**config.mk**
```make
export PLATFORM = asap7
export DESIGN_NAME = gnn_layer_seq
export DESIGN_NICKNAME = d
export VERILOG_FILES = /design/src/rtl/gnn_layer_seq.sv
export SDC_FILE = /design/constraint.sdc
export NUM_CORES = 1
export LEC_CHECK = 0
export BUFFER_PORTS_ARGS = -buffer_cell BUFx2_ASAP7_75t_R
export CAP_MARGIN = 10
export CORE_ASPECT_RATIO = 0.6
export CORE_UTILIZATION = 50
export CORNER = WC
export DETAILED_ROUTE_END_ITERATION = 8
export GPL_TIMING_DRIVEN = 0
export PLACE_DENSITY = 0.82
export SYNTH_ARGS = -nofsm -noshare
export SYNTH_HDL_FRONTEND = slang
export SYNTH_SLANG_ARGS = --single-unit
```
**constraint.sdc**
```tcl
# times in ps, capacitances in fF
create_clock -name clk -period 5210 [get_ports clk]
set_input_delay 260.5 -clock clk [delete_from_list [all_inputs] [get_ports clk]]
set_output_delay 260.5 -clock clk [all_outputs]
set_load 5 [all_outputs]
```
**src/rtl/gnn_layer_seq.sv**
```systemverilog
// gnn_layer_seq: a single graph-convolution layer that shares one multiplier
// over time. It captures X, W and the adjacency mask, computes H = X*W one MAC
// per cycle, then sums each node's neighbours' H rows, plus the node's own row
// when SELF_LOOP is set, into Y at one add per cycle.
module gnn_layer_seq #(
    parameter int N_NODES   = 4,
    parameter int F_IN      = 4,
    parameter int F_OUT     = 4,
    parameter int DW        = 5,
    parameter int OW        = 21,
    parameter bit SELF_LOOP = 1'b1
) (
    input  logic                          clk,
    input  logic                          rst,
    input  logic                          in_ready,
    input  logic [N_NODES*F_IN*DW-1:0]    x_flat,
    input  logic [F_IN*F_OUT*DW-1:0]      w_flat,
    input  logic [N_NODES*N_NODES-1:0]    adj,
    output logic                          busy,
    output logic                          out_ready,
    output logic [N_NODES*F_OUT*OW-1:0]   y_flat
);

    // An H element holds a sum of F_IN products, so it cannot overflow.
    localparam int HW  = 2*DW + $clog2(F_IN);
    // This is the working width used to sign-extend H before it is cut to OW.
    localparam int EW  = (OW > HW) ? OW : HW;
    localparam int NCW = (N_NODES > 1) ? $clog2(N_NODES) : 1;
    localparam int ICW = (F_IN    > 1) ? $clog2(F_IN)    : 1;
    localparam int OCW = (F_OUT   > 1) ? $clog2(F_OUT)   : 1;

    localparam logic [NCW-1:0] N_LAST = NCW'(N_NODES - 1);
    localparam logic [ICW-1:0] I_LAST = ICW'(F_IN - 1);
    localparam logic [OCW-1:0] O_LAST = OCW'(F_OUT - 1);

    typedef enum logic [1:0] {
        S_IDLE,
        S_XFORM,
        S_AGG,
        S_DONE
    } state_t;

    state_t                 state_q;
    logic                   busy_q;
    logic                   out_ready_q;

    // Operands captured at the start of a run.
    logic signed [DW-1:0]   x_q   [N_NODES][F_IN];
    logic signed [DW-1:0]   w_q   [F_IN][F_OUT];
    logic                   adj_q [N_NODES][N_NODES];

    // Intermediate H, the results, and the running aggregate.
    logic signed [HW-1:0]   h_q   [N_NODES][F_OUT];
    logic [OW-1:0]          y_q   [N_NODES][F_OUT];
    logic [OW-1:0]          acc_q;

    // Loop counters. XFORM walks n, o, i. AGG walks n, o, m.
    logic [NCW-1:0]         n_q;
    logic [OCW-1:0]         o_q;
    logic [ICW-1:0]         i_q;
    logic [NCW-1:0]         m_q;

    // Combinational datapath values.
    logic signed [2*DW-1:0] prod_d;
    logic signed [HW-1:0]   mac_d;
    logic signed [EW-1:0]   h_wide_d;
    logic                   include_d;
    logic [OW-1:0]          term_d;
    logic [OW-1:0]          sum_d;

    // Shared datapath: one signed MAC for XFORM and one modular add for AGG.
    // NOTE: every always_comb output gets a default assignment before any
    // branch, so a path that is not covered cannot infer a latch.
    always_comb begin
        prod_d    = '0;
        mac_d     = '0;
        h_wide_d  = '0;
        include_d = 1'b0;
        term_d    = '0;
        sum_d     = '0;

        prod_d    = (2*DW)'(x_q[n_q][i_q]) * (2*DW)'(w_q[i_q][o_q]);
        mac_d     = h_q[n_q][o_q] + HW'(prod_d);

        // When the adjacency self bit and SELF_LOOP are both set, the OR
        // makes the node's own row count once, not twice.
        include_d = adj_q[n_q][m_q] || (SELF_LOOP && (m_q == n_q));
        h_wide_d  = EW'(h_q[m_q][o_q]);
        term_d    = include_d ? h_wide_d[OW-1:0] : '0;
        sum_d     = ((m_q == '0) ? '0 : acc_q) + term_d;
    end

    // Capture the operands when a run starts. The values are held until the next start.
    // NOTE: these operand arrays have no reset. Each run writes them before
    // reading them, so a reset would only add flops to the reset net.
    always_ff @(posedge clk) begin
        if (!rst && state_q == S_IDLE && in_ready) begin
            for (int n = 0; n < N_NODES; n++) begin
                for (int i = 0; i < F_IN; i++) begin
                    x_q[n][i] <= x_flat[(n*F_IN + i)*DW +: DW];
                end
                for (int m = 0; m < N_NODES; m++) begin
                    adj_q[n][m] <= adj[n*N_NODES + m];
                end
            end
            for (int i = 0; i < F_IN; i++) begin
                for (int o = 0; o < F_OUT; o++) begin
                    w_q[i][o] <= w_flat[(i*F_OUT + o)*DW +: DW];
                end
            end
        end
    end

    // Control FSM, loop counters, H/Y accumulation and registered status outputs.
    // NOTE: all state here uses non-blocking assignments. Every register then
    // sees values from before the edge, whatever order the statements run in.
    always_ff @(posedge clk) begin
        if (rst) begin
            state_q     <= S_IDLE;
            busy_q      <= 1'b0;
            out_ready_q <= 1'b0;
            acc_q       <= '0;
            n_q         <= '0;
            o_q         <= '0;
            i_q         <= '0;
            m_q         <= '0;
            for (int n = 0; n < N_NODES; n++) begin
                for (int o = 0; o < F_OUT; o++) begin
                    h_q[n][o] <= '0;
                    y_q[n][o] <= '0;
                end
            end
        end else begin
            case (state_q)
                S_IDLE: begin
                    if (in_ready) begin
                        for (int n = 0; n < N_NODES; n++) begin
                            for (int o = 0; o < F_OUT; o++) begin
                                h_q[n][o] <= '0;
                            end
                        end
                        n_q     <= '0;
                        o_q     <= '0;
                        i_q     <= '0;
                        m_q     <= '0;
                        acc_q   <= '0;
                        busy_q  <= 1'b1;
                        state_q <= S_XFORM;
                    end
                end

                S_XFORM: begin
                    h_q[n_q][o_q] <= mac_d;
                    if (i_q == I_LAST) begin
                        i_q <= '0;
                        if (o_q == O_LAST) begin
                            o_q <= '0;
                            if (n_q == N_LAST) begin
                                n_q     <= '0;
                                state_q <= S_AGG;
                            end else begin
                                n_q <= n_q + NCW'(1);
                            end
                        end else begin
                            o_q <= o_q + OCW'(1);
                        end
                    end else begin
                        i_q <= i_q + ICW'(1);
                    end
                end

                S_AGG: begin
                    if (m_q == N_LAST) begin
                        y_q[n_q][o_q] <= sum_d;
                        acc_q         <= '0;
                        m_q           <= '0;
                        if (o_q == O_LAST) begin
                            o_q <= '0;
                            if (n_q == N_LAST) begin
                                n_q         <= '0;
                                busy_q      <= 1'b0;
                                out_ready_q <= 1'b1;
                                state_q     <= S_DONE;
                            end else begin
                                n_q <= n_q + NCW'(1);
                            end
                        end else begin
                            o_q <= o_q + OCW'(1);
                        end
                    end else begin
                        acc_q <= sum_d;
                        m_q   <= m_q + NCW'(1);
                    end
                end

                S_DONE: begin
                    // A new run needs in_ready to go low first, so holding it
                    // high here keeps the block in DONE.
                    if (!in_ready) begin
                        out_ready_q <= 1'b0;
                        state_q     <= S_IDLE;
                    end
                end

                default: begin
                    busy_q      <= 1'b0;
                    out_ready_q <= 1'b0;
                    state_q     <= S_IDLE;
                end
            endcase
        end
    end

    // Flatten the result registers onto the output bus.
    always_comb begin
        y_flat = '0;
        for (int n = 0; n < N_NODES; n++) begin
            for (int o = 0; o < F_OUT; o++) begin
                y_flat[(n*F_OUT + o)*OW +: OW] = y_q[n][o];
            end
        end
    end

    assign busy      = busy_q;
    assign out_ready = out_ready_q;

endmodule

```
======== Word-level counts from Yosys, hierarchy flattened ========
Memories as Yosys holds them, arrays and structs flattened. A register that Yosys moved wholly into a read port is not among the register bits.
Cells that the tools add are included.
word-level totals
  flip-flop bits (word level) ............. 33
  memory bits (writable) .................. 704
  bits of input ports ..................... 179
  output and inout port bits .............. 338
  logic and storage cells ................. 182
  memories kept ........................... 5
memories
  name   depth  width  read ports  clocked after memory_dff  wr ports  line  source
  y_q    4      84     4           0                         4         54    logic [OW-1:0] y_q [N_NODES][F_OUT];
  h_q    4      48     2           2                         4         53    logic signed [HW-1:0] h_q [N_NODES][F_OUT];
  w_q    4      20     1           1                         4         49    logic signed [DW-1:0] w_q [F_IN][F_OUT];
  x_q    4      20     1           1                         4         48    logic signed [DW-1:0] x_q [N_NODES][F_IN];
  adj_q  4      4      1           1                         4         50    logic adj_q [N_NODES][N_NODES];
cells by class
  add/sub/neg operators ................... 6
  $mul .................................... 1
  magnitude comparators ................... 4
  equality and inequality tests ........... 16
  multiplexer cells ....................... 104
  bitwise gates (word level) .............. 19
  reduce and logical (&&, ||, !) cells .... 19
operators with widths
  operator                                                   number
  12-bit two-way mux                                         21
  84-bit two-way mux                                         3
  48-bit two-way mux                                         3
  21-bit two-way mux                                         5
  84-bit OR reduction                                        1
  2-bit two-way mux                                          30
  12-bit binary-select mux with 2-bit select                 2
  48-bit OR reduction                                        1
  21-bit demux with 2-bit select                             1
  21-bit one-hot mux with 2 select lines                     1
  12-bit demux with 2-bit select                             1
  1-bit two-way mux                                          23
  21-bit adder                                               1
  5-bit binary-select mux with 2-bit select                  2
  5-bit two-way mux                                          4
  2-bit != test (second input constant)                      8
  1-bit bitwise OR                                           16
  12-bit by 10-bit adder with 12-bit output                  1
  2-bit equality test (second input constant)                6
  2-bit one-hot mux with 3 select lines                      2
  5-bit by 5-bit multiplier with 10-bit output               1
  5-bit AND reduction                                        2
  3-bit greater-or-equal comparator (second input constant)  3
  2-bit NOT with 3-bit output                                3
  other kinds (17)                                           28

======== Longest topological paths before layout ========
Gate-level depths: netlist (run 1).
  depth in word-level cells ............... 9
  mapped depth ............................ 35
  depth with buffers taken out ............ 25

======== Worst setup path before layout (run 1) ========
Ideal clock, no wire load.
  path kind ............................... flip-flop to flip-flop
  from .................................... register (tool-made name)
  to ...................................... memory h_q[0][11] (netlist name)
  setup time .............................. 9.3 ps
  arrival ................................. 1,694.4 ps
  required time ........................... 5,200.7 ps
  setup slack ............................. 3,506.3 ps
  stages on the path, launching flop included .. 36
  path buffers ............................ 12
  clock period less this slack ............ 1,703.7 ps
  path through ............................ DFFHQNx1 > BUFx6f > BUFx12f > BUFx12f > BUFx6f > BUFx2 > BUFx2 > BUFx2 > BUFx2 > BUFx2 > BUFx2 > BUFx2 > NAND2x1 > OA211x2 > OR3x1 > AND3x1 > NOR2x1 > FAx1 > AND2x2 > FAx1 > INVx1 > FAx1 > INVx1 > FAx1 > OA21x2 > OA21x2 > OA22x2 > OA21x2 > OA21x2 > OA22x2 > MAJx2 > AOI21x1 > AO21x1 > XNOR2x2 > BUFx3 > AO21x1
RTL lines
  element           line
  end: declaration  53

==> results of run 1 <==
==> tightest hold or removal path, delay by kind of cell, from the launching register on <==
kind	cells	cell delay, ps
DFF	1	76
AOI/OAI and AO/OA	1	12
and+or+nand+nor	1	27
==> cells in the final DEF, fill, tap and decap left out, types with 5 or more instances in the layout <==
cell and n:
OR5x1_ASAP7_75t_R 5, AOI21x1_ASAP7_75t_R 21, BUFx10_ASAP7_75t_R 5, AO22x1_ASAP7_75t_R 14, BUFx24_ASAP7_75t_R 40, AO21x1_ASAP7_75t_R 663
AND3x1_ASAP7_75t_R 220, DFFHQNx1_ASAP7_75t_R 743, OA21x2_ASAP7_75t_R 289, OA211x2_ASAP7_75t_R 266, FAx1_ASAP7_75t_R 22, OA33x2_ASAP7_75t_R 27
AOI211x1_ASAP7_75t_R 9, AND5x1_ASAP7_75t_R 5, MAJx2_ASAP7_75t_R 10, NOR2x1_ASAP7_75t_R 243, XOR2x2_ASAP7_75t_R 19, NAND2x1_ASAP7_75t_R 318
BUFx6f_ASAP7_75t_R 11, OA31x2_ASAP7_75t_R 6, AND4x1_ASAP7_75t_R 16, AND2x2_ASAP7_75t_R 72, OR4x1_ASAP7_75t_R 11, XNOR2x2_ASAP7_75t_R 51
OAI22x1_ASAP7_75t_R 7, NOR3x1_ASAP7_75t_R 5, OR2x2_ASAP7_75t_R 31, AO32x1_ASAP7_75t_R 19, OAI21x1_ASAP7_75t_R 156, BUFx3_ASAP7_75t_R 26
INVx1_ASAP7_75t_R 652, AOI22x1_ASAP7_75t_R 6, BUFx2_ASAP7_75t_R 865, BUFx4f_ASAP7_75t_R 14, OR3x1_ASAP7_75t_R 244, BUFx16f_ASAP7_75t_R 5
==> registers in the layout, indices dropped and copies added, names as in the netlist, named ones only <==
signal / cells
y_q: 336
h_q: 192
w_q: 80
x_q: 80
acc_q: 21
adj_q: 16
i_q: 2
m_q: 2
n_q: 2
o_q: 2
state_q: 2
busy: 1
out_ready: 1
==> report_power, final <==
group	internal (mW)	switching [mW]	leakage, nW
Sequential	0.147	0.00718	1950
Clock	0.0726	0.0502	498
Combinational	0.0749	0.121	6720
Total	0.295	0.179	9170
==> cell families (layout without fill, tap and decap cells) <==
logic type | after synthesis | count (layout) | share of synthesized area
AOI/OAI and AO/OA | 1503 | 1503 | 0.281
adders and majority gates | 32 | 32 | 0.0105
buffers and inverters | 1045 | 1638 | 0.107
and+or+nand+nor | 1177 | 1177 | 0.189
xor gates and xnor gates | 71 | 71 | 0.0206
DFF | 743 | 743 | 0.392
==> stage by stage <==
stage	cells	power (mW)	utilization	area (um^2)
finish	5402	0.483	0.565	622
CTS	5400	0.477	0.565	622
detailed placement	5328	0.359	0.544	598
global placement	5325	0.357	0.544	598
floorplan	4571	0.321	-	553
global route	5402	0.491	0.565	622
==> per-layer routing <==
metal / part of all wire / GRT usage / wire (um) / vias to the layer above
M4: 0.23 / 0.121 / 4220 / 979
M3: 0.40 / 0.279 / 7270 / 5687
M5: 0.039 / 0.0336 / 701 / 129
M6: 0.0081 / 0.00572 / 146 / 2
M1: - / - / - / 16300
M7: 0 / 0 / 0 / -
M2: 0.32 / 0.388 / 5780 / 24800
==> cell type report <==
cell class | count | area (um^2)
clock inverter | 13 | 2.49
buffer | 390 | 30.8
fill | 5525 | 478
timing repair buffer | 521 | 38.0
inverter | 655 | 28.7
tap | 238 | 6.94
sequential | 743 | 217
clock buffer | 59 | 21.0
multi-input combinational | 2783 | 277
==> cell usage after synthesis, drive strengths merged, types with 22 or more instances <==
cell type  count  area (um^2)
AND3         220         19.2
OR2           31         2.71
OA211        266         31.0
INV          655         28.7
XNOR2         52         8.35
BUF          390         30.8
AO21         664         58.1
OA21         289         29.5
AND2          73         6.44
OAI21        156         18.2
NAND2        318         27.8
OR3          244         21.3
DFFHQN       743          217
FA            22         4.49
NOR2         244         21.4
OA33          27         3.94
==> worst min path at each step <==
| stage | cells past startpoint | to | start |
|---|---|---|---|
| finish | 2 | y_q[0][24]$_SDFFCE_PN0P_ | y_q[0][24]$_SDFFCE_PN0P_ |
| CTS | 2 | y_q[0][24]$_SDFFCE_PN0P_ | y_q[0][24]$_SDFFCE_PN0P_ |
| detailed placement | 2 | y_q[0][25]$_SDFFCE_PN0P_ | y_q[0][25]$_SDFFCE_PN0P_ |
| floorplan | 2 | h_q[2][15]$_SDFFCE_PN0P_ | h_q[2][15]$_SDFFCE_PN0P_ |
| global placement | 2 | h_q[2][32]$_SDFFCE_PN0P_ | h_q[2][32]$_SDFFCE_PN0P_ |
| global route | 2 | h_q[3][44]$_SDFFCE_PN0P_ | h_q[3][44]$_SDFFCE_PN0P_ |
==> run_summary.xml, run 1 <==
<?xml version="1.0" encoding="UTF-8"?>
<metrics>
  <group name="outcome">
    <metric name="run_status" unit="">finished, final reports clean</metric>
  </group>
  <group name="logic_synthesis">
    <metric name="net_count_after_synthesis" unit="">4772</metric>
    <metric name="ys_seq_elements" unit="">743</metric>
    <metric name="postSynthAreaPerCell" unit="um^2">0.121</metric>
    <metric name="synth-main-ff-cell" unit="">DFFHQNx1_ASAP7_75t_R</metric>
    <metric name="synth.lib_cells_used.distinct" unit="">50</metric>
    <metric name="yosysSeqAreaShare" unit="">0.392</metric>
    <metric name="async_flop_share" unit="">0</metric>
    <metric name="netlist_instances" unit="">4571</metric>
    <metric name="synth.cell_area" unit="um^2">553</metric>
    <metric name="yosys_warnings" unit="">1</metric>
  </group>
  <group name="timing">
    <metric name="timing.final.hold_violations" unit="">0</metric>
    <metric name="final_ws_setup" unit="ps">3196</metric>
    <metric name="fin_skew" unit="ps">17.6</metric>
    <metric name="rsz0062_at_grt" unit="">false</metric>
    <metric name="clock.fmax" unit="MHz">497</metric>
    <metric name="final.hold.worst_slack" unit="ps">93.5</metric>
    <metric name="timing.slew.headroom" unit="">0.306</metric>
    <metric name="slew_violations" unit="">0</metric>
    <metric name="fin_crit" unit="ps">2014</metric>
    <metric name="worst_slew_pin_slew" unit="ps">222</metric>
    <metric name="timing.final.setup_violations" unit="">0</metric>
    <metric name="finalSetupTns" unit="ps">0</metric>
    <metric name="period_share" unit="">0.386</metric>
  </group>
  <group name="floorplan">
    <metric name="die_h" unit="um">27.8</metric>
    <metric name="initial_utilization" unit="">0.503</metric>
    <metric name="die_area" unit="um^2">1250</metric>
    <metric name="core_area" unit="um^2">1100</metric>
    <metric name="floorplan.die.width" unit="um">44.9</metric>
    <metric name="ioPinCount" unit="">517</metric>
    <metric name="rows" unit="">95</metric>
  </group>
  <group name="placed_design">
    <metric name="gp_congestion" unit="">0.674</metric>
    <metric name="dp.final_hpwl" unit="um">13700</metric>
    <metric name="post-place-ws" unit="ps">3234</metric>
    <metric name="portBuffers" unit="">516</metric>
  </group>
  <group name="power">
    <metric name="static-leakage-power" unit="nW">9170</metric>
    <metric name="ir_drop" unit="V">0.000861</metric>
    <metric name="power_per_cell_area" unit="nW/um^2">777</metric>
  </group>
  <group name="worst_setup_path">
    <metric name="reg2reg_setup_slack" unit="ps">3196</metric>
    <metric name="critPathBufInv" unit="">14</metric>
    <metric name="cell_depth_of_the_worst_setup_path" unit="">35</metric>
    <metric name="worst_r2r_end" unit="">h_q[2][35]$_SDFFCE_PN0P_</metric>
    <metric name="critical_path.max_fanout" unit="">10</metric>
    <metric name="timing.critical_path.arrival" unit="ps">2129</metric>
    <metric name="gate_family_responsible_for_the_most_delay_along_the_worst_path" unit="">buffers and inverters</metric>
    <metric name="worst-r2r-cell-count" unit="">35</metric>
    <metric name="cp-end-kind" unit="">flop</metric>
    <metric name="timing.critical_path.slowest_stage_cell" unit="">FAx1_ASAP7_75t_R</metric>
    <metric name="cp-start-kind" unit="">flop</metric>
    <metric name="critical_path_required" unit="ps">5325</metric>
    <metric name="crit_top_cell" unit="">BUFx2_ASAP7_75t_R</metric>
    <metric name="endpoint" unit="">h_q[2][35]$_SDFFCE_PN0P_</metric>
    <metric name="cp_slowest_stage_delay" unit="ps">154</metric>
    <metric name="worst-setup-path-type" unit="">flop to flop</metric>
  </group>
  <group name="route">
    <metric name="routed-via-count" unit="">47900</metric>
    <metric name="drt-wirelength-per-cell" unit="um">3.35</metric>
    <metric name="detail_route.wirelength" unit="um">18100</metric>
    <metric name="drtIter0Drc" unit="">1334</metric>
    <metric name="detail_route.vias_per_cell" unit="">8.86</metric>
    <metric name="drt_drc_violations_left" unit="">0</metric>
    <metric name="antenna_violating_nets_post_route" unit="">0</metric>
    <metric name="drt_first_pass_iters" unit="">4</metric>
  </group>
  <group name="cts">
    <metric name="hold_buffers" unit="">0</metric>
    <metric name="number_of_levels_in_the_clock_h_tree" unit="">2</metric>
    <metric name="cts_tree" unit="">done</metric>
    <metric name="cts_made_buffers" unit="">39</metric>
    <metric name="clock_sinks" unit="">743</metric>
    <metric name="clock_path_buffers" unit="">3</metric>
    <metric name="clock_insertion_delay_at_the_later_pin_of_the_skew_report" unit="ps">127</metric>
    <metric name="post_cts.resized_instances" unit="">0</metric>
    <metric name="cts_setup_buffers" unit="">0</metric>
    <metric name="cts_root_buffer" unit="">BUFx16f_ASAP7_75t_R</metric>
    <metric name="cts.clk_slew.worst_paths" unit="ps">26</metric>
  </group>
  <group name="global_route">
    <metric name="grt_max_degree" unit="">28</metric>
    <metric name="total_track_usage" unit="">0.166</metric>
    <metric name="grt_pass1_vias" unit="">40300</metric>
    <metric name="globalRouteOverflowTotal" unit="">0</metric>
    <metric name="global_route_wire_length_before_repair" unit="um">25100</metric>
  </group>
  <group name="final_layout">
    <metric name="drive_gt1_frac" unit="">0.343</metric>
    <metric name="final_net_count" unit="">5334</metric>
    <metric name="flow.area_growth_from_synthesis" unit="%">12.4</metric>
    <metric name="diodes" unit="">0</metric>
  </group>
  <group name="min_path">
    <metric name="hp-class" unit="">flop to flop</metric>
  </group>
  <group name="run">
    <metric name="drv_cap" unit="">0</metric>
  </group>
</metrics>
(Power assumes the default switching activity.)
==> inputs of run 2 (changes only) <==
Settings changed: ABC_AREA set to 1, PLACE_DENSITY 0.82 to 0.85.
Clock period 5210 ps to 1765 ps, I/O delays scaled along.
==> run 2 against run 1 <==
  * Cell count up 0.63%
  * Critical path depth shrank 9
  * Synthesized area is 2.9% lower
  * Sequential power increased to 3.5 times the previous value
  * Combinational power grew to 7.0 times the previous value
  * First-iteration DRC count fell by 17%
  * Flip-flop and latch count did not move
  * Core utilization is 1.5 points higher
  * Design area down 0.82%
  * Critical endpoint is now h_q[0][35]$_SDFFCE_PN0P_
  * Non-clock buffer count is 304 higher
  * Total power rose to 4.6 times the previous value
  * Register-to-register slack got worse by 3100 ps
==> run_summary.xml, run 2 <==
<?xml version="1.0" encoding="UTF-8"?>
<metrics>
  <group name="timing">
    <metric name="period_share" unit="">0.964</metric>
    <metric name="slew_violations" unit="">0</metric>
    <metric name="fin_crit" unit="ps">1701</metric>
    <metric name="clock.fmax" unit="MHz">588</metric>
    <metric name="timing.slew.headroom" unit="">0.170</metric>
    <metric name="worst_slew_pin_slew" unit="ps">266</metric>
    <metric name="timing.final.setup_violations" unit="">0</metric>
    <metric name="fin_skew" unit="ps">17.4</metric>
    <metric name="rsz0062_at_grt" unit="">false</metric>
    <metric name="timing.final.hold_violations" unit="">0</metric>
    <metric name="finalSetupTns" unit="ps">0</metric>
  </group>
  <group name="worst_setup_path">
    <metric name="reg2reg_setup_slack" unit="ps">64</metric>
    <metric name="cp-end-kind" unit="">flop</metric>
    <metric name="worst-r2r-cell-count" unit="">26</metric>
    <metric name="endpoint" unit="">h_q[0][35]$_SDFFCE_PN0P_</metric>
    <metric name="timing.critical_path.arrival" unit="ps">1813</metric>
    <metric name="worst_r2r_end" unit="">h_q[0][35]$_SDFFCE_PN0P_</metric>
    <metric name="cp-start-kind" unit="">flop</metric>
    <metric name="worst-setup-path-type" unit="">flop to flop</metric>
    <metric name="critical_path_required" unit="ps">1877</metric>
    <metric name="critical_path.max_fanout" unit="">10</metric>
  </group>
  <group name="logic_synthesis">
    <metric name="synth.lib_cells_used.distinct" unit="">37</metric>
    <metric name="yosysSeqAreaShare" unit="">0.403</metric>
    <metric name="postSynthAreaPerCell" unit="um^2">0.123</metric>
    <metric name="net_count_after_synthesis" unit="">4553</metric>
    <metric name="netlist_instances" unit="">4352</metric>
    <metric name="synth_largest_type_area_fraction" unit="">0.403</metric>
    <metric name="synth.cell_area" unit="um^2">537</metric>
    <metric name="netlist.top_cell.by_area" unit="">DFFHQNx1_ASAP7_75t_R</metric>
    <metric name="synthMostInstantiatedCell" unit="">INVx1_ASAP7_75t_R</metric>
    <metric name="synth_top_cells_by_count" unit="">750 x INVx1_ASAP7_75t_R, 743 x DFFHQNx1_ASAP7_75t_R, 494 x AO21x1_ASAP7_75t_R</metric>
    <metric name="yosys-top-cells-area" unit="">DFFHQNx1_ASAP7_75t_R 40%, AO21x1_ASAP7_75t_R 8.0%, AO22x1_ASAP7_75t_R 6.9%, NOR2x1_ASAP7_75t_R 6.3%, INVx1_ASAP7_75t_R 6.1%</metric>
    <metric name="synth-main-ff-cell" unit="">DFFHQNx1_ASAP7_75t_R</metric>
    <metric name="ys_seq_elements" unit="">743</metric>
    <metric name="yosys_warnings" unit="">1</metric>
    <metric name="async_flop_share" unit="">0</metric>
  </group>
  <group name="floorplan">
    <metric name="ioPinCount" unit="">517</metric>
    <metric name="initial_utilization" unit="">0.506</metric>
    <metric name="die_h" unit="um">27.4</metric>
    <metric name="die_area" unit="um^2">1210</metric>
    <metric name="rows" unit="">93</metric>
    <metric name="core_area" unit="um^2">1060</metric>
    <metric name="floorplan.die.width" unit="um">44.3</metric>
  </group>
  <group name="cts">
    <metric name="number_of_levels_in_the_clock_h_tree" unit="">2</metric>
    <metric name="hold_buffers" unit="">264</metric>
    <metric name="clock_insertion_delay_at_the_later_pin_of_the_skew_report" unit="ps">147</metric>
    <metric name="cts_made_buffers" unit="">37</metric>
    <metric name="clock_sinks" unit="">743</metric>
    <metric name="cts_setup_buffers" unit="">0</metric>
    <metric name="cts.clk_slew.worst_paths" unit="ps">31</metric>
    <metric name="post_cts.resized_instances" unit="">0</metric>
    <metric name="cts_root_buffer" unit="">BUFx8_ASAP7_75t_R</metric>
    <metric name="clock_path_buffers" unit="">3</metric>
    <metric name="cts_tree" unit="">done</metric>
  </group>
  <group name="route">
    <metric name="antenna_violating_nets_post_route" unit="">0</metric>
    <metric name="drt_first_pass_iters" unit="">5</metric>
    <metric name="drtIter0Drc" unit="">1106</metric>
    <metric name="drt-wirelength-per-cell" unit="um">3.19</metric>
    <metric name="route.m4.wl" unit="um">3990</metric>
    <metric name="detail_route.wirelength" unit="um">17300</metric>
    <metric name="drt_drc_violations_left" unit="">0</metric>
    <metric name="routed-wl-m3" unit="um">7230</metric>
    <metric name="detail_route.vias_per_cell" unit="">8.29</metric>
    <metric name="wl_m2" unit="um">5430</metric>
    <metric name="routed-via-count" unit="">45100</metric>
  </group>
  <group name="global_route">
    <metric name="grt_max_degree" unit="">28</metric>
    <metric name="globalRouteOverflowTotal" unit="">0</metric>
    <metric name="total_track_usage" unit="">0.164</metric>
    <metric name="global_route_wire_length_before_repair" unit="um">24300</metric>
    <metric name="grt_pass1_vias" unit="">38700</metric>
  </group>
  <group name="placed_design">
    <metric name="portBuffers" unit="">516</metric>
    <metric name="place_inst" unit="">5104</metric>
    <metric name="dp.final_hpwl" unit="um">13100</metric>
    <metric name="gp_congestion" unit="">0.685</metric>
  </group>
  <group name="min_path">
    <metric name="hp-class" unit="">input port to flop</metric>
  </group>
  <group name="power">
    <metric name="power_per_cell_area" unit="nW/um^2">3620</metric>
    <metric name="power_switching_share" unit="">0.493</metric>
    <metric name="ir_drop" unit="V">0.00817</metric>
    <metric name="netsw" unit="mW">1.10</metric>
    <metric name="share_clk_of_total_power" unit="">0.121</metric>
    <metric name="cellInternalPower" unit="mW">1.13</metric>
    <metric name="comb_power_share" unit="">0.636</metric>
    <metric name="pwr-share-seq" unit="">0.244</metric>
    <metric name="static-leakage-power" unit="nW">8100</metric>
  </group>
  <group name="final_layout">
    <metric name="layout_top_registers" unit="">y_q: 336 flops, h_q: 192 flops</metric>
    <metric name="non_filler_instances" unit="">5436</metric>
    <metric name="mostFrequentLayoutCell" unit="">BUFx2_ASAP7_75t_R</metric>
    <metric name="drive_gt1_frac" unit="">0.291</metric>
    <metric name="diodes" unit="">0</metric>
    <metric name="largest_register_ff_count" unit="">336</metric>
    <metric name="final_net_count" unit="">5382</metric>
    <metric name="flow.area_growth_from_synthesis" unit="%">14.8</metric>
    <metric name="most-common-layout-cells" unit="">1186 x BUFx2_ASAP7_75t_R, 750 x INVx1_ASAP7_75t_R, 743 x DFFHQNx1_ASAP7_75t_R, 494 x AO21x1_ASAP7_75t_R, 389 x NOR2x1_ASAP7_75t_R</metric>
    <metric name="most_flops_register" unit="">y_q</metric>
  </group>
  <group name="run">
    <metric name="drv_cap" unit="">0</metric>
  </group>
  <group name="outcome">
    <metric name="run_status" unit="">finished, final reports clean</metric>
  </group>
</metrics>
-- run 2: cell count changes after synthesis, sizes merged, moves of 133 or more --
cell,previous run,this run
NOR2,244,395
OR3,244,54
OA21,289,51
OA211,266,12
AOI21,21,155
AO32,19,152
AO21,664,494
AND3,220,60
AO22,14,283
-- run 2: metal layers --
| metal | vias to the layer above | GRT usage | share of wire |
|---|---|---|---|
| M7 | - | 0 | 0 |
| M6 | 0 | 0.00641 | 0.0077 |
| M5 | 79 | 0.0269 | 0.032 |
| M4 | 794 | 0.117 | 0.23 |
| M3 | 5218 | 0.292 | 0.42 |
| M2 | 23200 | 0.374 | 0.31 |
| M1 | 15800 | - | - |
-- run 2: cells by family (layout without fill, tap and decap cells) --
logic type | after synthesis | after routing | synth area share
AND/OR/NAND/NOR | 899 | 899 | 0.150
adder cells (fa/ha/maj) | 24 | 24 | 0.00885
flip-flops | 743 | 743 | 0.403
AO/OA/AOI/OAI | 1435 | 1435 | 0.295
XOR/XNOR | 67 | 67 | 0.0200
buffers and inverters | 1184 | 2035 | 0.122
-- run 2: critical path, cell delays in order (launching register included) --
cell	delay, ps
DFFHQNx1_ASAP7_75t_R	82
BUFx6f_ASAP7_75t_R	39
BUFx6f_ASAP7_75t_R	40
BUFx2_ASAP7_75t_R	71
BUFx2_ASAP7_75t_R	73
BUFx2_ASAP7_75t_R	77
BUFx2_ASAP7_75t_R	84
BUFx2_ASAP7_75t_R	80
BUFx2_ASAP7_75t_R	74
BUFx2_ASAP7_75t_R	74
OA21x2_ASAP7_75t_R	47
AO32x1_ASAP7_75t_R	37
AO221x1_ASAP7_75t_R	59
FAx1_ASAP7_75t_R	94
AND3x1_ASAP7_75t_R	58
FAx1_ASAP7_75t_R	164
NOR2x1_ASAP7_75t_R	63
AND2x2_ASAP7_75t_R	48
FAx1_ASAP7_75t_R	32
INVx1_ASAP7_75t_R	32
AO221x1_ASAP7_75t_R	56
AO221x1_ASAP7_75t_R	55
AO21x1_ASAP7_75t_R	40
OAI21x1_ASAP7_75t_R	21
XOR2x2_ASAP7_75t_R	69
BUFx12f_ASAP7_75t_R	48
OAI21x1_ASAP7_75t_R	19
-- run 2: power by group through the flow --
stage	Clock [mW]	Combinational (mW)	Sequential [mW]
floorplan	0	1.11	0.549
global placement	0	1.34	0.556
detailed placement	0	1.36	0.556
CTS	0.265	1.37	0.543
global route	0.277	1.44	0.547
finish	0.270	1.42	0.545
-- run 2: stage by stage --
stage	instance area [um^2]	hold slack [ps]	setup WS, ps	util	power (mW)
after floorplan	537	74.8	366	-	1.66
after global placement	582	77.4	119	0.548	1.89
after detailed placement	582	78.0	117	0.548	1.91
after CTS	616	0.0472	101	0.580	2.17
after global routing	617	0.0659	33.9	0.581	2.26
final	617	0.204	64.3	0.581	2.23
-- run 2: layout make-up --
type                    instances  area [um^2]
inverters                     759         33.4
fillers                      4793          445
well taps                     233         6.79
flip-flops and latches        743          217
plain buffers                 425         32.3
clock inverters                 6        0.860
repair buffers                790         57.6
multi-input cells            2425          255
clock buffers                  55         14.2
-- run 2: worst min-delay path by stage --
| stage | slack [ps] | start | cells after the start | to |
|---|---|---|---|---|
| after global routing | 0.07 | w_flat[69] | 3 | w_q[3][14]$_DFFE_PP_ |
| after floorplan | 75 | y_q[3][13]$_SDFFCE_PN0P_ | 1 | y_q[3][13]$_SDFFCE_PN0P_ |
| after detailed placement | 78 | y_q[3][14]$_SDFFCE_PN0P_ | 1 | y_q[3][14]$_SDFFCE_PN0P_ |
| after global placement | 77 | y_q[1][56]$_SDFFCE_PN0P_ | 1 | y_q[1][56]$_SDFFCE_PN0P_ |
| final | 0.2 | x_flat[73] | 3 | x_q[3][8]$_DFFE_PP_ |
| after CTS | 0.05 | x_flat[57] | 3 | x_q[2][2]$_DFFE_PP_ |
